===== config.mk =====
export PLATFORM = asap7
export DESIGN_NAME = sram_lane_ctrl
export DESIGN_NICKNAME = d
export VERILOG_FILES = /design/src/rtl/sram_pkg.sv /design/src/rtl/sram_array_model.sv /design/src/rtl/sram_lane_ctrl.sv
export SDC_FILE = /design/constraint.sdc
export NUM_CORES = 1
export LEC_CHECK = 0
export ABC_AREA = 0
export BUFFER_PORTS_ARGS = -buffer_cell BUFx2_ASAP7_75t_R
export CORE_UTILIZATION = 30
export CORNER = BC
export CTS_CLUSTER_SIZE = 20
export DETAILED_ROUTE_END_ITERATION = 6
export PLACE_DENSITY = 0.53
export SYNTH_ARGS = -nofsm -noshare
export SYNTH_HDL_FRONTEND = slang
export SYNTH_HIERARCHICAL = 1
export SYNTH_MINIMUM_KEEP_SIZE = 0
export SYNTH_SLANG_ARGS = --single-unit

===== constraint.sdc =====
# times in ps, capacitances in fF
create_clock -name clk -period 350 [get_ports clk]
set_input_delay 17.5 -clock clk [delete_from_list [all_inputs] [get_ports clk]]
set_output_delay 17.5 -clock clk [all_outputs]
set_load 0.5 [all_outputs]

===== src/rtl/sram_pkg.sv =====
// Shared types and constants for the SRAM lane controller and its array model.
package sram_pkg;

  typedef enum logic [1:0] {
    IDLE  = 2'd0,
    WRITE = 2'd1,
    READ  = 2'd2,
    DONE  = 2'd3
  } sram_state_t;

  localparam logic [1:0] ERR_NONE = 2'd0;  // no error
  localparam logic [1:0] ERR_BUSY = 2'd1;  // command while busy, or w_en and r_en together
  localparam logic [1:0] ERR_BUF  = 2'd2;  // underfull load, or write with no valid buffer
  localparam logic [1:0] ERR_ADDR = 2'd3;  // addr >= ROWS

  // Counter/address width that stays at least one bit for degenerate sizes.
  function automatic int addr_width(input int n);
    return (n > 1) ? $clog2(n) : 1;
  endfunction

endpackage


===== src/rtl/sram_array_model.sv =====
// Behavioural stand-in for the analog SRAM macro: synchronous write, registered read.
module sram_array_model
  import sram_pkg::*;
#(
  parameter  int ROWS = 16,
  parameter  int COLS = 8,
  localparam int AW   = addr_width(ROWS)
) (
  input  logic            clk,
  input  logic            we,
  input  logic            re,
  input  logic [AW-1:0]   addr,
  input  logic [COLS-1:0] wdata,
  output logic [COLS-1:0] rdata
);

  logic [COLS-1:0] mem [ROWS];

  // Row write on we, registered read of addr on re.
  // NOTE: storage arrays carry no reset; the real macro cannot clear itself and
  // a reset port here would turn the array into flops.
  always_ff @(posedge clk) begin
    if (we) mem[addr] <= wdata;
    if (re) rdata <= mem[addr];
  end

endmodule


===== src/rtl/sram_lane_ctrl.sv =====
// Multi-lane serial loader, write buffer and command sequencer for the SRAM macro.
module sram_lane_ctrl
  import sram_pkg::*;
#(
  parameter  int ROWS      = 16,
  parameter  int COLS      = 8,
  parameter  int LANES     = 2,
  parameter  int WRITE_LAT = 1,
  parameter  int READ_LAT  = 2,
  localparam int AW        = addr_width(ROWS)
) (
  input  logic             clk,
  input  logic             arst_n,
  input  logic [LANES-1:0] serial_in,
  input  logic             shift,
  input  logic             load,
  input  logic             w_en,
  input  logic             r_en,
  input  logic [AW-1:0]    addr,
  output logic             busy,
  output logic             data_valid,
  output logic [COLS-1:0]  data_out,
  output logic             err,
  output logic [1:0]       err_code
);

  localparam int BEATS  = COLS / LANES;
  localparam int CW     = addr_width(BEATS + 1);
  localparam int MAXLAT = (WRITE_LAT > READ_LAT) ? WRITE_LAT : READ_LAT;
  localparam int LW     = addr_width(MAXLAT);
  localparam logic [AW:0] ROWS_W = ROWS[AW:0];

  logic [COLS-1:0]       sr, wbuf, lat_data, arr_rdata, sr_shifted;
  logic [COLS+LANES-1:0] sr_cat;
  logic [CW-1:0]         cnt;
  logic                  buf_valid, sr_full, addr_ok;
  logic [AW-1:0]         lat_addr, arr_addr;
  logic [LW-1:0]         lat_cnt;
  logic                  wr_last, rd_last, accept_wr, accept_rd, arr_we, arr_re;
  logic [1:0]            cmd_code, err_nxt;
  sram_state_t           state, state_nxt;

  assign sr_cat     = {sr, serial_in};
  assign sr_shifted = sr_cat[COLS-1:0];
  assign sr_full    = (cnt == CW'(BEATS));
  assign addr_ok    = ({1'b0, addr} < ROWS_W);
  assign wr_last    = (lat_cnt == LW'(WRITE_LAT - 1));
  assign rd_last    = (lat_cnt == LW'(READ_LAT - 1));
  assign busy       = (state == WRITE) || (state == READ);

  // Command qualification and error priority: busy/collision, then address, then buffer.
  // NOTE: every always_comb output gets a default first so no path leaves a latch.
  always_comb begin
    cmd_code  = ERR_NONE;
    if ((w_en || r_en) && (state != IDLE || (w_en && r_en))) cmd_code = ERR_BUSY;
    else if ((w_en || r_en) && !addr_ok)                     cmd_code = ERR_ADDR;
    else if (w_en && !buf_valid)                             cmd_code = ERR_BUF;
    accept_wr = w_en && (cmd_code == ERR_NONE);
    accept_rd = r_en && (cmd_code == ERR_NONE);
    err_nxt   = cmd_code;
    if (cmd_code == ERR_NONE && load && !sr_full) err_nxt = ERR_BUF;
  end

  // Next-state logic and array strobes.
  always_comb begin
    state_nxt = state;
    arr_we    = 1'b0;
    arr_re    = accept_rd;
    arr_addr  = addr;
    unique case (state)
      IDLE: begin
        if (accept_wr)      state_nxt = WRITE;
        else if (accept_rd) state_nxt = READ;
      end
      WRITE: begin
        arr_addr = lat_addr;
        arr_we   = wr_last;
        if (wr_last) state_nxt = IDLE;
      end
      READ: begin
        if (rd_last) state_nxt = DONE;
      end
      DONE: state_nxt = IDLE;
      default: state_nxt = IDLE;
    endcase
  end

  // State register and per-state latency counter, restarted on every transition.
  // NOTE: clocked state uses non-blocking assignments so all flops update from pre-edge values.
  always_ff @(posedge clk or negedge arst_n) begin
    if (!arst_n) begin
      state   <= IDLE;
      lat_cnt <= '0;
    end else begin
      state   <= state_nxt;
      lat_cnt <= (state_nxt != state) ? '0 : lat_cnt + LW'(1);
    end
  end

  // Shift register and write buffer; load wins over shift in the same cycle.
  always_ff @(posedge clk or negedge arst_n) begin
    if (!arst_n) begin
      sr        <= '0;
      cnt       <= '0;
      wbuf      <= '0;
      buf_valid <= 1'b0;
    end else if (load) begin
      if (sr_full) begin
        wbuf      <= sr;
        buf_valid <= 1'b1;
        cnt       <= '0;
      end
    end else if (shift) begin
      sr <= sr_shifted;
      if (!sr_full) cnt <= cnt + CW'(1);
    end
  end

  // Capture address and data of an accepted write so later loads cannot disturb it.
  always_ff @(posedge clk or negedge arst_n) begin
    if (!arst_n) begin
      lat_addr <= '0;
      lat_data <= '0;
    end else if (accept_wr) begin
      lat_addr <= addr;
      lat_data <= wbuf;
    end
  end

  // Registered outputs: read completion pulse, held read data and error pulse.
  always_ff @(posedge clk or negedge arst_n) begin
    if (!arst_n) begin
      data_valid <= 1'b0;
      data_out   <= '0;
      err        <= 1'b0;
      err_code   <= ERR_NONE;
    end else begin
      data_valid <= (state == DONE);
      if (state == DONE) data_out <= arr_rdata;
      err        <= (err_nxt != ERR_NONE);
      err_code   <= err_nxt;
    end
  end

  sram_array_model #(.ROWS(ROWS), .COLS(COLS)) u_array (
    .clk   (clk),
    .we    (arr_we),
    .re    (arr_re),
    .addr  (arr_addr),
    .wdata (lat_data),
    .rdata (arr_rdata)
  );

endmodule

Word level (Yosys, flattened, before mapping)
Memories as Yosys holds them, arrays and structs flattened. A register that Yosys moved wholly into a read port is not among the register bits. Cells that the tools add are included.

Register bits: 47. RAM bits: 128. Input bits: 12. Output and inout port bits: 13. Logic and storage cells: 61. Memories kept: 1.

Memory list: u_array.mem (depth 16, bits a word 8, rd ports 1, clocked after Yosys merged registers in 1, wr ports 1, RTL line sram_array_model.sv:17) `logic [COLS-1:0] mem [ROWS];`.

$add $sub $neg: 2. Equality and inequality tests: 7. Mux-type cells: 17. Bitwise gates (word level): 2. Reduce and logical (&&, ||, !) cells: 20.

Operator list (count): 2-to-1 mux 2 bit (7); 2-to-1 mux 3 bit (4); one-hot mux 2 bit (4 select lines) (1); logical AND 1 bit (7); nonzero test 2 bit (3); == test 2 bit, second input constant (2); logical NOT 2 bit (2); 2-to-1 mux 1 bit (4); 2-to-1 mux 4 bit (1); AND reduction 2 bit (2); adder 3 x 1 -> 3 bit, second input constant (1); == test 3 bit, second input constant (1); logical OR 1 bit (3); AND reduction 3 bit (1); == test 2 x 1 -> 1 bit, second input constant (1); logical NOT 1 bit (2); != test 2 x 1 -> 1 bit, second input constant (1); != test 2 bit (1); != test 2 bit, second input constant (1); NOT 1 bit (2); adder 1 bit, second input constant (1).

Depth between registers and ports, before layout
Gate-level depths: netlist of run 1.

Depth in word-level cells: 11. Mapped depth: 13. Gate-level depth less buffers: 9.

Cells and area by module
The synthesis of run 1 kept the hierarchy.

By module, submodules not included: sram_array_model (times used 1, cells each 705, area an instance 91.387 um^2, sequential area each 39.658 um^2); sram_lane_ctrl (times used 1, cells each 196, area an instance 31.143 um^2, sequential area each 17.817 um^2).

Worst setup path before layout of run 1
No wires, ideal clock.

Kind: reg2reg. From: reg state[0]. To: mem u_array.mem[8][5]. Library setup time: 15.1 ps. Data arrival time: 254.3 ps. Data required time: 334.9 ps. Slack: 80.7 ps. Stages on the path, launching flop included: 12. Buffers on the path: 4. Period minus slack after synthesis: 269.3 ps. Cells stage by stage: DFFASRHQNx1 > BUFx3 > INVx1 > NAND2x1 > NOR2x1 > AO21x1 > BUFx2 > OR5x1 > BUFx3 > BUFx3 > NAND2x1 > OA21x2.

Elaborated cells between the ends (all ways): 5. Those cells by class: eq/ne (1); mux (4).

RTL lines: start, declared (RTL line sram_lane_ctrl.sv:41) `sram_state_t state, state_nxt;`; start signal, assigned (RTL line sram_lane_ctrl.sv:95) `state <= state_nxt;`; == test 2 x 1 -> 1 bit (RTL line sram_lane_ctrl.sv:70) `unique case (state)`; 2-to-1 mux 4 bit (RTL line sram_lane_ctrl.sv:70); via arr_addr[0] (RTL line sram_lane_ctrl.sv:37) `logic [AW-1:0] lat_addr, arr_addr;`; end, declared (RTL line sram_array_model.sv:17).

The timed path passes the listed nets, and every way through them passes these cells.

Worst setup path in the final report of run 1
From: reg state[0]. To: mem u_array.mem[7][3].

Same word-level chain as after synthesis.

==> results of run 1 <==
## cell families after synthesis
kind of cell,after synthesis,share of synthesized area [%]
AO/OA/AOI/OAI,273,22.8
XOR/XNOR,2,0.262
adder cells (fa/ha/maj),1,0.107
buffers and inverters,148,8.03
flip-flops,183,46.9
other,1,0.0357
AND/OR/NAND/NOR,293,21.9
## cells in the mapped netlist (8+ instances only)
master	number
INVx1	80
DFFHQNx1	136
OA22x2	8
OR4x1	8
AO21x1	113
BUFx3	20
AND3x1	32
BUFx2	32
DFFASRHQNx1	47
NAND2x1	138
OA21x2	72
AO33x2	8
BUFx6f	9
NOR2x1	76
OA211x2	41
AND2x2	19
AOI21x1	22
## flip-flops by register name, indices dropped and copies added (netlist names), 2 cells and up
name	cells
lat_data	8
state	2
cnt	3
sr	8
lat_addr	4
wbuf	8
u_array/rdata	8
data_out	8
u_array/mem	128
err_code	2
## repair_timing
| item | CTS | global route |
|---|---|---|
| endpoints found under the hold margin | 75 | 7 |
| endpoints found under the setup margin | 0 | 0 |
| hold buffers | 36 | 5 |
## where the power goes
part | switching [mW] | internal (mW) | total, mW
clock network | 0.345 | 0.358 | 0.703
logic | 0.645 | 0.660 | 1.30
registers | 0.227 | 1.36 | 1.59
total | 1.22 | 2.38 | 3.60
## layout make-up
class / instances / area [um2]
clock buffers: 19 / 4.04
clock inverters: 13 / 2.23
fillers: 1886 / 268
inverters: 83 / 3.69
multi-input cells: 569 / 55.2
flip-flops and latches: 183 / 57.5
well taps: 148 / 4.32
tie cells: 47 / 2.06
repair buffers: 75 / 5.79
## metrics by stage
step                      area, um2  hold slack (ps)  worst slack [ps]  utilization (%)
after floorplan                 125            0.597              80.7                -
after global placement          126             32.3              59.8             31.2
after detailed placement        126             32.3              57.2             31.2
after CTS                       134             1.35              58.2             33.4
after global routing            135           0.0694              40.8             33.5
final                           135             3.48              37.8             33.5
## critical path: cells and delay by family, from the launching register on
family	cells	cell delay (ps)
AO/OA/AOI/OAI	2	52
buffers and inverters	2	35
flip-flops	1	44
AND/OR/NAND/NOR	3	122
## final timing paths
check	start	depth (start not counted)	end	slack [ps]
min in group asynchronous	arst_n	4	cnt[0]$_DFFE_PN0P_	5
worst min-delay path	r_en	5	state[1]$_DFF_PN0_	3
worst max register to register	state[0]$_DFF_PN0_	7	u_array/mem[7][3]$_DFFE_PP_	38
max in group asynchronous	arst_n	4	data_out[4]$_DFFE_PN0P_	302
worst max-delay path	state[0]$_DFF_PN0_	7	u_array/mem[7][3]$_DFFE_PP_	38
worst min register to register	u_array/rdata[1]$_DFFE_PP_	2	data_out[1]$_DFFE_PN0P_	39
## layer usage
layer  track usage, %  share of wire, %
M2               15.9                46
M3               11.8                47
M4               1.70               5.1
M5               1.22               1.4
M6                  0                 0
M7                  0                 0
==> results_dict.tcl, run 1 <==
set metrics [dict create \
    slew_viol_final 0 \
    fin_tns_setup_ps 0 \
    syn_to_final_growth_pct 10.0 \
    clk_pin_slew_ps 15 \
    die_h_um 22.2 \
    ant_nets 0 \
    period_needed_ps 312 \
    rsz0062_at_grt "false" \
    ys_seq_elements 183 \
    endpoint_kind "flip-flop" \
    nets 988 \
    initial_core_util_pct 30.4 \
    power_density_nw_per_um2 26700 \
    cpPeakStageDelay_ps 78 \
    grt_overflow_total 0 \
    wl_m3_mm 1.17 \
    setup_violations 0 \
    ys_seq_area_share_pct 46.9 \
    netlist_area_um2 123 \
    wire_per_inst_um 2.17 \
    finClkSkew_ps 8.53 \
    grt_pass1_wl_mm 3.83 \
    ys_warn_count 33 \
    hold_viol 0 \
    drt_pass1_iterations 4 \
    critical_path_class "flip-flop to flip-flop" \
    gp_congestion 0.530 \
    floorplan.die_area_um2 493 \
    critPathLaunchType "flip-flop" \
    die_w_um 22.2 \
    place_inst 1064 \
    fin_crit_sh_pct 89.2 \
    ir_worst_vdd_mv 5.85 \
    cts_resized 0 \
    relSlewSlack_pct 49.8 \
    finalNonFillerCells 1137 \
    synth_area_leaders "DFFHQNx1, DFFASRHQNx1, NAND2x1" \
    grt_pass1_vias 6813 \
    leakagePower_nw 77.3 \
    clock_path_buffers 2 \
    cp_cell_sequence "INVx1 > NAND2x1 > AO21x2 > BUFx6f > AND4x1 > NOR2x1 > AO21x1" \
    io_buffers 24 \
    worstPathArrival_ps 373 \
    crit_path_max_fanout 58 \
    wl_m2_mm 1.14 \
    worstHoldPathType "primary input to flip-flop" \
    core-area_um2 402 \
    diodes 0 \
    vias 7786 \
    final_common_cell "NAND2x1" \
    h-tree-depth 4 \
    yosysUniqueCellTypes 38 \
    insertion_delay_ps 69 \
    numCtsBuffers 17 \
    cts_tree "done" \
    root_buffer "BUFx4" \
    worst_pin_slew_ps 161 \
    syn_inst 901 \
    via_per_inst 6.85 \
    slowest_stage "AND4x1" \
    worst_ep_required_time_ps 410 \
    drive_gt1_share_pct 28.0 \
    dp_hpwl_mm 1.55 \
    cts_sinks 183 \
    drt_iter0_drc 188 \
    synth_area_leader_cell "DFFHQNx1" \
    fmax_mhz 3200 \
    power.total_mw 3.60 \
    ys.flop_type "DFFHQNx1" \
    drc 0 \
    async_flop_share_pct 25.7 \
    grt_usage_pct 6.26 \
    rows 74 \
    status "complete, no violations" \
    avgSynthCellArea_um2 0.136 \
    cap_violations 0 \
    wl_mm 2.47 \
    grt_max_degree 59 \
    final_cell_mix "NAND2x1, DFFHQNx1, AO21x1, INVx1, NOR2x1" \
    wl_m4_um 125 \
    cts_setup_buffers 0 \
    synth_top_cell_area_share_pct 32.4 \
    ios 25 \
]
Note: power is estimated with default switching activity, not from simulation.
==> run 2, diff against run 1 <==
--- a/config.mk
+++ b/config.mk
@@ -7,11 +7,11 @@
 export LEC_CHECK = 0
 export ABC_AREA = 0
 export BUFFER_PORTS_ARGS = -buffer_cell BUFx2_ASAP7_75t_R
-export CORE_UTILIZATION = 30
+export CORE_UTILIZATION = 49
 export CORNER = BC
 export CTS_CLUSTER_SIZE = 20
 export DETAILED_ROUTE_END_ITERATION = 6
-export PLACE_DENSITY = 0.53
+export PLACE_DENSITY = 0.73
 export SYNTH_ARGS = -nofsm -noshare
 export SYNTH_HDL_FRONTEND = slang
 export SYNTH_HIERARCHICAL = 1
==> results_dict.tcl, run 2 (synthesis gave the netlist of run 1 again) <==
set metrics [dict create \
    critical_path_class "flip-flop to flip-flop" \
    power.total_mw 3.61 \
    cts_tree "done" \
    leakagePower_nw 77.2 \
    m2_usage_pct 20.8 \
    reg2reg_depth 9 \
    grt_pass1_wl_mm 3.53 \
    rows 58 \
    busiest_layer "M2" \
    die_h_um 17.8 \
    crit_path_max_fanout 16 \
    p_int_mw 2.39 \
    cpPeakStageDelay_ps 66 \
    wl_mm 2.23 \
    period_needed_ps 302 \
    ir_worst_vdd_mv 9.64 \
    grt_pass1_vias 6925 \
    switching_power_mw 1.21 \
    drt_pass1_iterations 4 \
    power_density_nw_per_um2 26900 \
    largest_reg_flops 128 \
    slew_viol_final 0 \
    core-area_um2 247 \
    relSlewSlack_pct 53.7 \
    nets 984 \
    worst_pin_slew_ps 148 \
    cap_violations 0 \
    grt_usage_pct 8.62 \
    endpoint_kind "flip-flop" \
    via_per_inst 7.10 \
    drive_gt1_share_pct 27.7 \
    power_frac_seq_pct 44.1 \
    ios 25 \
    worstHoldPathType "primary input to flip-flop" \
    setup_violations 0 \
    clk_pin_slew_ps 15 \
    switching_share_pct 33.6 \
    drc 0 \
    diodes 0 \
    worst_ep_required_time_ps 413 \
    final_common_cell "NAND2x1" \
    fmax_mhz 3310 \
    fin_crit_sh_pct 86.4 \
    insertion_delay_ps 68 \
    hold_viol 0 \
    clock_path_buffers 2 \
    gp_congestion 0.570 \
    holdPathStages 4 \
    critPathLaunchType "flip-flop" \
    root_buffer "BUFx4" \
    floorplan.die_area_um2 317 \
    grt_max_degree 50 \
    p_clk_share_pct 20.3 \
    combPwrFrac_pct 35.6 \
    globalRoutem4Util_pct 2.14 \
    fin_tns_setup_ps 0 \
    finClkSkew_ps 8.06 \
    numCtsBuffers 17 \
    initial_core_util_pct 49.6 \
    h-tree-depth 4 \
    status "complete, no violations" \
    dp_hpwl_mm 1.42 \
    drt_iter0_drc 234 \
    use_m3_pct 17.6 \
    io_buffers 24 \
    ant_nets 0 \
    final_cell_mix "NAND2x1, DFFHQNx1, AO21x1, INVx1, NOR2x1" \
    slowest_stage "AND4x1" \
    cp_cell_sequence "INVx1 > NAND2x1 > NOR2x1 > AO21x1 > INVx1 > AND2x2 > AND4x1 > NOR2x1 > AO21x1" \
    rsz0062_at_grt "false" \
    die_w_um 17.8 \
    top_register "u_array/mem" \
    worstPathArrival_ps 365 \
    syn_to_final_growth_pct 9.67 \
    wire_per_inst_um 2.02 \
    vias 7820 \
    cts_sinks 183 \
    grt_overflow_total 0 \
]
==> run 2: cell types whose count changed in the layout (fill, tap and decap cells not counted) <==
cell | before | now
CKINVDCx5p33 | 3 | 4
BUFx12 | 1 | 0
INVx5 | 1 | 3
BUFx24 | 1 | 2
BUFx6f | 3 | 0
INVx4 | 4 | 1
BUFx3 | 7 | 8
BUFx2 | 65 | 63
INVx3 | 1 | 2
CKINVDCx8 | 0 | 3
INVx6 | 4 | 0
==> run 2: power groups by stage <==
stage / Combinational, mW / Clock, mW / Sequential [mW]
6_report: 1.29 / 0.733 / 1.59
3_5_place_dp: 1.26 / 0 / 1.62
4_1_cts: 1.28 / 0.736 / 1.59
5_1_grt: 1.34 / 0.762 / 1.61
3_3_place_gp: 1.25 / 0 / 1.62
2_1_floorplan: 1.16 / 0 / 1.60
==> run 2: area by class of cell <==
type	count	area, um2
fillers	1226	113
flip-flops and latches	183	57.5
multi-input cells	569	55.2
repair buffers	71	5.29
clock buffers	19	4.24
inverters	83	3.69
well taps	116	3.38
clock inverters	13	3.06
tie cells	47	2.06
==> run 2: path summary, 6_finish.rpt <==
path                       slack (ps)                            to               start
setup / recovery                   48  u_array/mem[11][3]$_DFFE_PP_  state[0]$_DFF_PN0_
hold / removal                      4         err_code[0]$_DFF_PN0_                r_en
setup reg to reg                   48  u_array/mem[11][3]$_DFFE_PP_  state[0]$_DFF_PN0_
hold reg to reg                    39             sr[6]$_DFFE_PN0P_   sr[6]$_DFFE_PN0P_
max in group asynchronous         277            state[1]$_DFF_PN0_              arst_n
min in group asynchronous           8         err_code[0]$_DFF_PN0_              arst_n
==> run 2: what timing repair did <==
item                                   CTS  global route
setup buffers                            0             0
hold buffers                            38             1
endpoints found under the hold margin   75             1
gates resized for setup                  0             0
==> run 2: metrics by stage <==
step | area (um2) | util [%] | instances | hold slack, ps | worst slack (ps)
floorplan | 125 | - | 947 | 0.597 | 80.7
global placement | 124 | 50.3 | 1030 | 32.2 | 55.7
detailed placement | 124 | 50.3 | 1030 | 32.4 | 47.5
global route | 134 | 54.4 | 1101 | 1.92 | 36.2
CTS | 134 | 54.4 | 1100 | 0.840 | 51.2
finish | 134 | 54.4 | 1101 | 3.97 | 47.6
==> run 2: critical path: cells and delay by family, from the launching register on <==
| family | cells | cell delay [ps] |
|---|---|---|
| and+or+nand+nor | 5 | 153 |
| AOI/OAI and AO/OA | 2 | 59 |
| DFF | 1 | 44 |
| buffers and inverters | 2 | 35 |
==> run 2: layer usage <==
layer	vias to the layer above	wire, um
M1	3093	-
M2	4348	878
M3	351	1130
M4	28	191
M5	0	25
M6	0	0
M7	-	0
==> run 3, diff against run 2 <==
--- a/config.mk
+++ b/config.mk
@@ -5,7 +5,7 @@
 export SDC_FILE = /design/constraint.sdc
 export NUM_CORES = 1
 export LEC_CHECK = 0
-export ABC_AREA = 0
+export ABC_AREA = 1
 export BUFFER_PORTS_ARGS = -buffer_cell BUFx2_ASAP7_75t_R
 export CORE_UTILIZATION = 49
 export CORNER = BC
==> results_dict.tcl, run 3 <==
set metrics [dict create \
    status "complete, no violations" \
    cts_sinks 183 \
    final_common_cell "NOR2x1" \
    ys_warn_count 33 \
    grt_overflow_total 0 \
    wl_mm 2.31 \
    critical_path_class "flip-flop to flip-flop" \
    synth_area_leader_cell "DFFHQNx1" \
    wl_m3_mm 1.13 \
    root_buffer "BUFx4" \
    top_register "u_array/mem" \
    ios 25 \
    rows 60 \
    drt_pass1_iterations 4 \
    initial_core_util_pct 50.1 \
    diodes 0 \
    ys.flop_type "DFFHQNx1" \
    synthTopCellsByCount "NOR2x1, DFFHQNx1, NAND2x1" \
    avgSynthCellArea_um2 0.137 \
    critPathLaunchType "flip-flop" \
    synth_most_common_cell "NOR2x1" \
    grt_pass1_wl_mm 3.67 \
    finClkSkew_ps 5.94 \
    busiest_layer "M2" \
    cts_tree "done" \
    io_buffers 24 \
    dpl_cell_area_um2 136 \
    vias 8034 \
    h-tree-depth 4 \
    die_w_um 18.5 \
    leakagePower_nw 82.6 \
    yosysUniqueCellTypes 33 \
    worstHoldPathType "primary input to flip-flop" \
    clk_pin_slew_ps 18 \
    globalRoutem4Util_pct 1.56 \
    ys_seq_area_share_pct 43.0 \
    syn_inst 979 \
    syn_to_final_growth_pct 8.06 \
    ys_seq_elements 183 \
    fin_tns_setup_ps 0 \
    place_inst 1124 \
    finalNonFillerCells 1196 \
    insertion_delay_ps 66 \
    core-area_um2 267 \
    fmax_mhz 3200 \
    die_h_um 18.5 \
    drc 0 \
    hold_viol 0 \
    cap_violations 0 \
    via_per_inst 6.72 \
    wire_per_inst_um 1.93 \
    worst_ep_required_time_ps 404 \
    wl_m2_mm 1.01 \
    m2_usage_pct 20.9 \
    drt_iter0_drc 158 \
    relSlewSlack_pct 56.2 \
    floorplan.die_area_um2 343 \
    drive_gt1_share_pct 24.5 \
    largest_reg_flops 128 \
    fin_crit_sh_pct 89.2 \
    nets 1075 \
    async_flop_share_pct 25.7 \
    synth_top_cell_area_share_pct 29.6 \
    gp_congestion 0.547 \
    crit_path_max_fanout 46 \
    period_needed_ps 312 \
    worst_pin_slew_ps 140 \
    wl_m4_um 130 \
    synth_area_leaders "DFFHQNx1, DFFASRHQNx1, NOR2x1" \
    final_cell_mix "NOR2x1, DFFHQNx1, NAND2x1, INVx1, OA21x2" \
    slew_viol_final 0 \
    grt_max_degree 47 \
    grt_usage_pct 8.35 \
    netlist_area_um2 134 \
    dp_hpwl_mm 1.51 \
    rsz0062_at_grt "false" \
    setup_violations 0 \
    endpoint_kind "flip-flop" \
    ir_worst_vdd_mv 9.12 \
    grt_pass1_vias 7215 \
    numCtsBuffers 17 \
    final_area_um2 145 \
    power_density_nw_per_um2 24400 \
    worstPathArrival_ps 366 \
    clock_path_buffers 2 \
    use_m3_pct 16.6 \
    ant_nets 0 \
]
[run 3: what timing repair did]
action	CTS	global route
hold endpoints to repair	67	0
resized for setup	0	0
hold buffers	40	0
setup buffers	0	0
[run 3: worst paths after layout]
kind | endpoint | slack [ps] | cells past startpoint | from
min in group asynchronous | state[1]$_DFF_PN0_ | 9 | 4 | arst_n
min | err_code[0]$_DFF_PN0_ | 2 | 5 | w_en
max | u_array/mem[5][1]$_DFFE_PP_ | 38 | 8 | state[0]$_DFF_PN0_
max reg2reg | u_array/mem[5][1]$_DFFE_PP_ | 38 | 8 | state[0]$_DFF_PN0_
max in group asynchronous | lat_addr[1]$_DFFE_PN0P_ | 284 | 5 | arst_n
min reg2reg | sr[2]$_DFFE_PN0P_ | 37 | 1 | sr[0]$_DFFE_PN0P_
[run 3: layout make-up]
cell class	count	area, um2
Clock buffer	19	3.88
Inverter	98	4.59
Multi-Input combinational cell	645	65.6
Timing Repair Buffer	71	5.39
Clock inverter	13	2.14
Tap cell	120	3.50
Tie cell	47	2.06
Sequential cell	183	57.5
Fill cell	1323	122
[run 3: metrics by stage]
| step | total power, mW | setup slack, ps | hold WS (ps) | util, % |
|---|---|---|---|---|
| after floorplan | 2.71 | 81.6 | 0.597 | - |
| after global placement | 2.83 | 44.4 | 32.2 | 50.8 |
| after detailed placement | 2.84 | 39.8 | 32.5 | 50.8 |
| after CTS | 3.54 | 42.2 | 0.257 | 54.2 |
| after global routing | 3.64 | 22.6 | 0.568 | 54.2 |
| final | 3.53 | 37.7 | 1.89 | 54.2 |
[run 3: critical path, stage by stage, from the launching register on]
cell and delay, ps:
DFFASRHQNx1 54, INVx1 17, NAND2x1 35, NOR2x1 13
AO21x2 35, BUFx6f 35, AND3x4 41, NAND2x2 27
OA21x2 25
[run 3: where the power goes]
part / total, mW / internal [mW] / switching [mW]
registers: 1.45 / 1.24 / 0.203
logic: 1.39 / 0.585 / 0.804
clock network: 0.696 / 0.346 / 0.350
total: 3.53 / 2.17 / 1.36
[run 3: per-layer routing]
layer	vias up	share of wire, %
M2	4489	44
M4	29	5.6
M1	3233	-
M7	-	0
M3	283	49
M6	0	0
M5	0	1.5
[run 3: cells by family after synthesis]
| kind of cell | share of synthesized area (%) |
|---|---|
| other | 0.0327 |
| and+or+nand+nor | 27.1 |
| AOI/OAI and AO/OA | 21.9 |
| buffers and inverters | 8.03 |
| DFF | 43.0 |
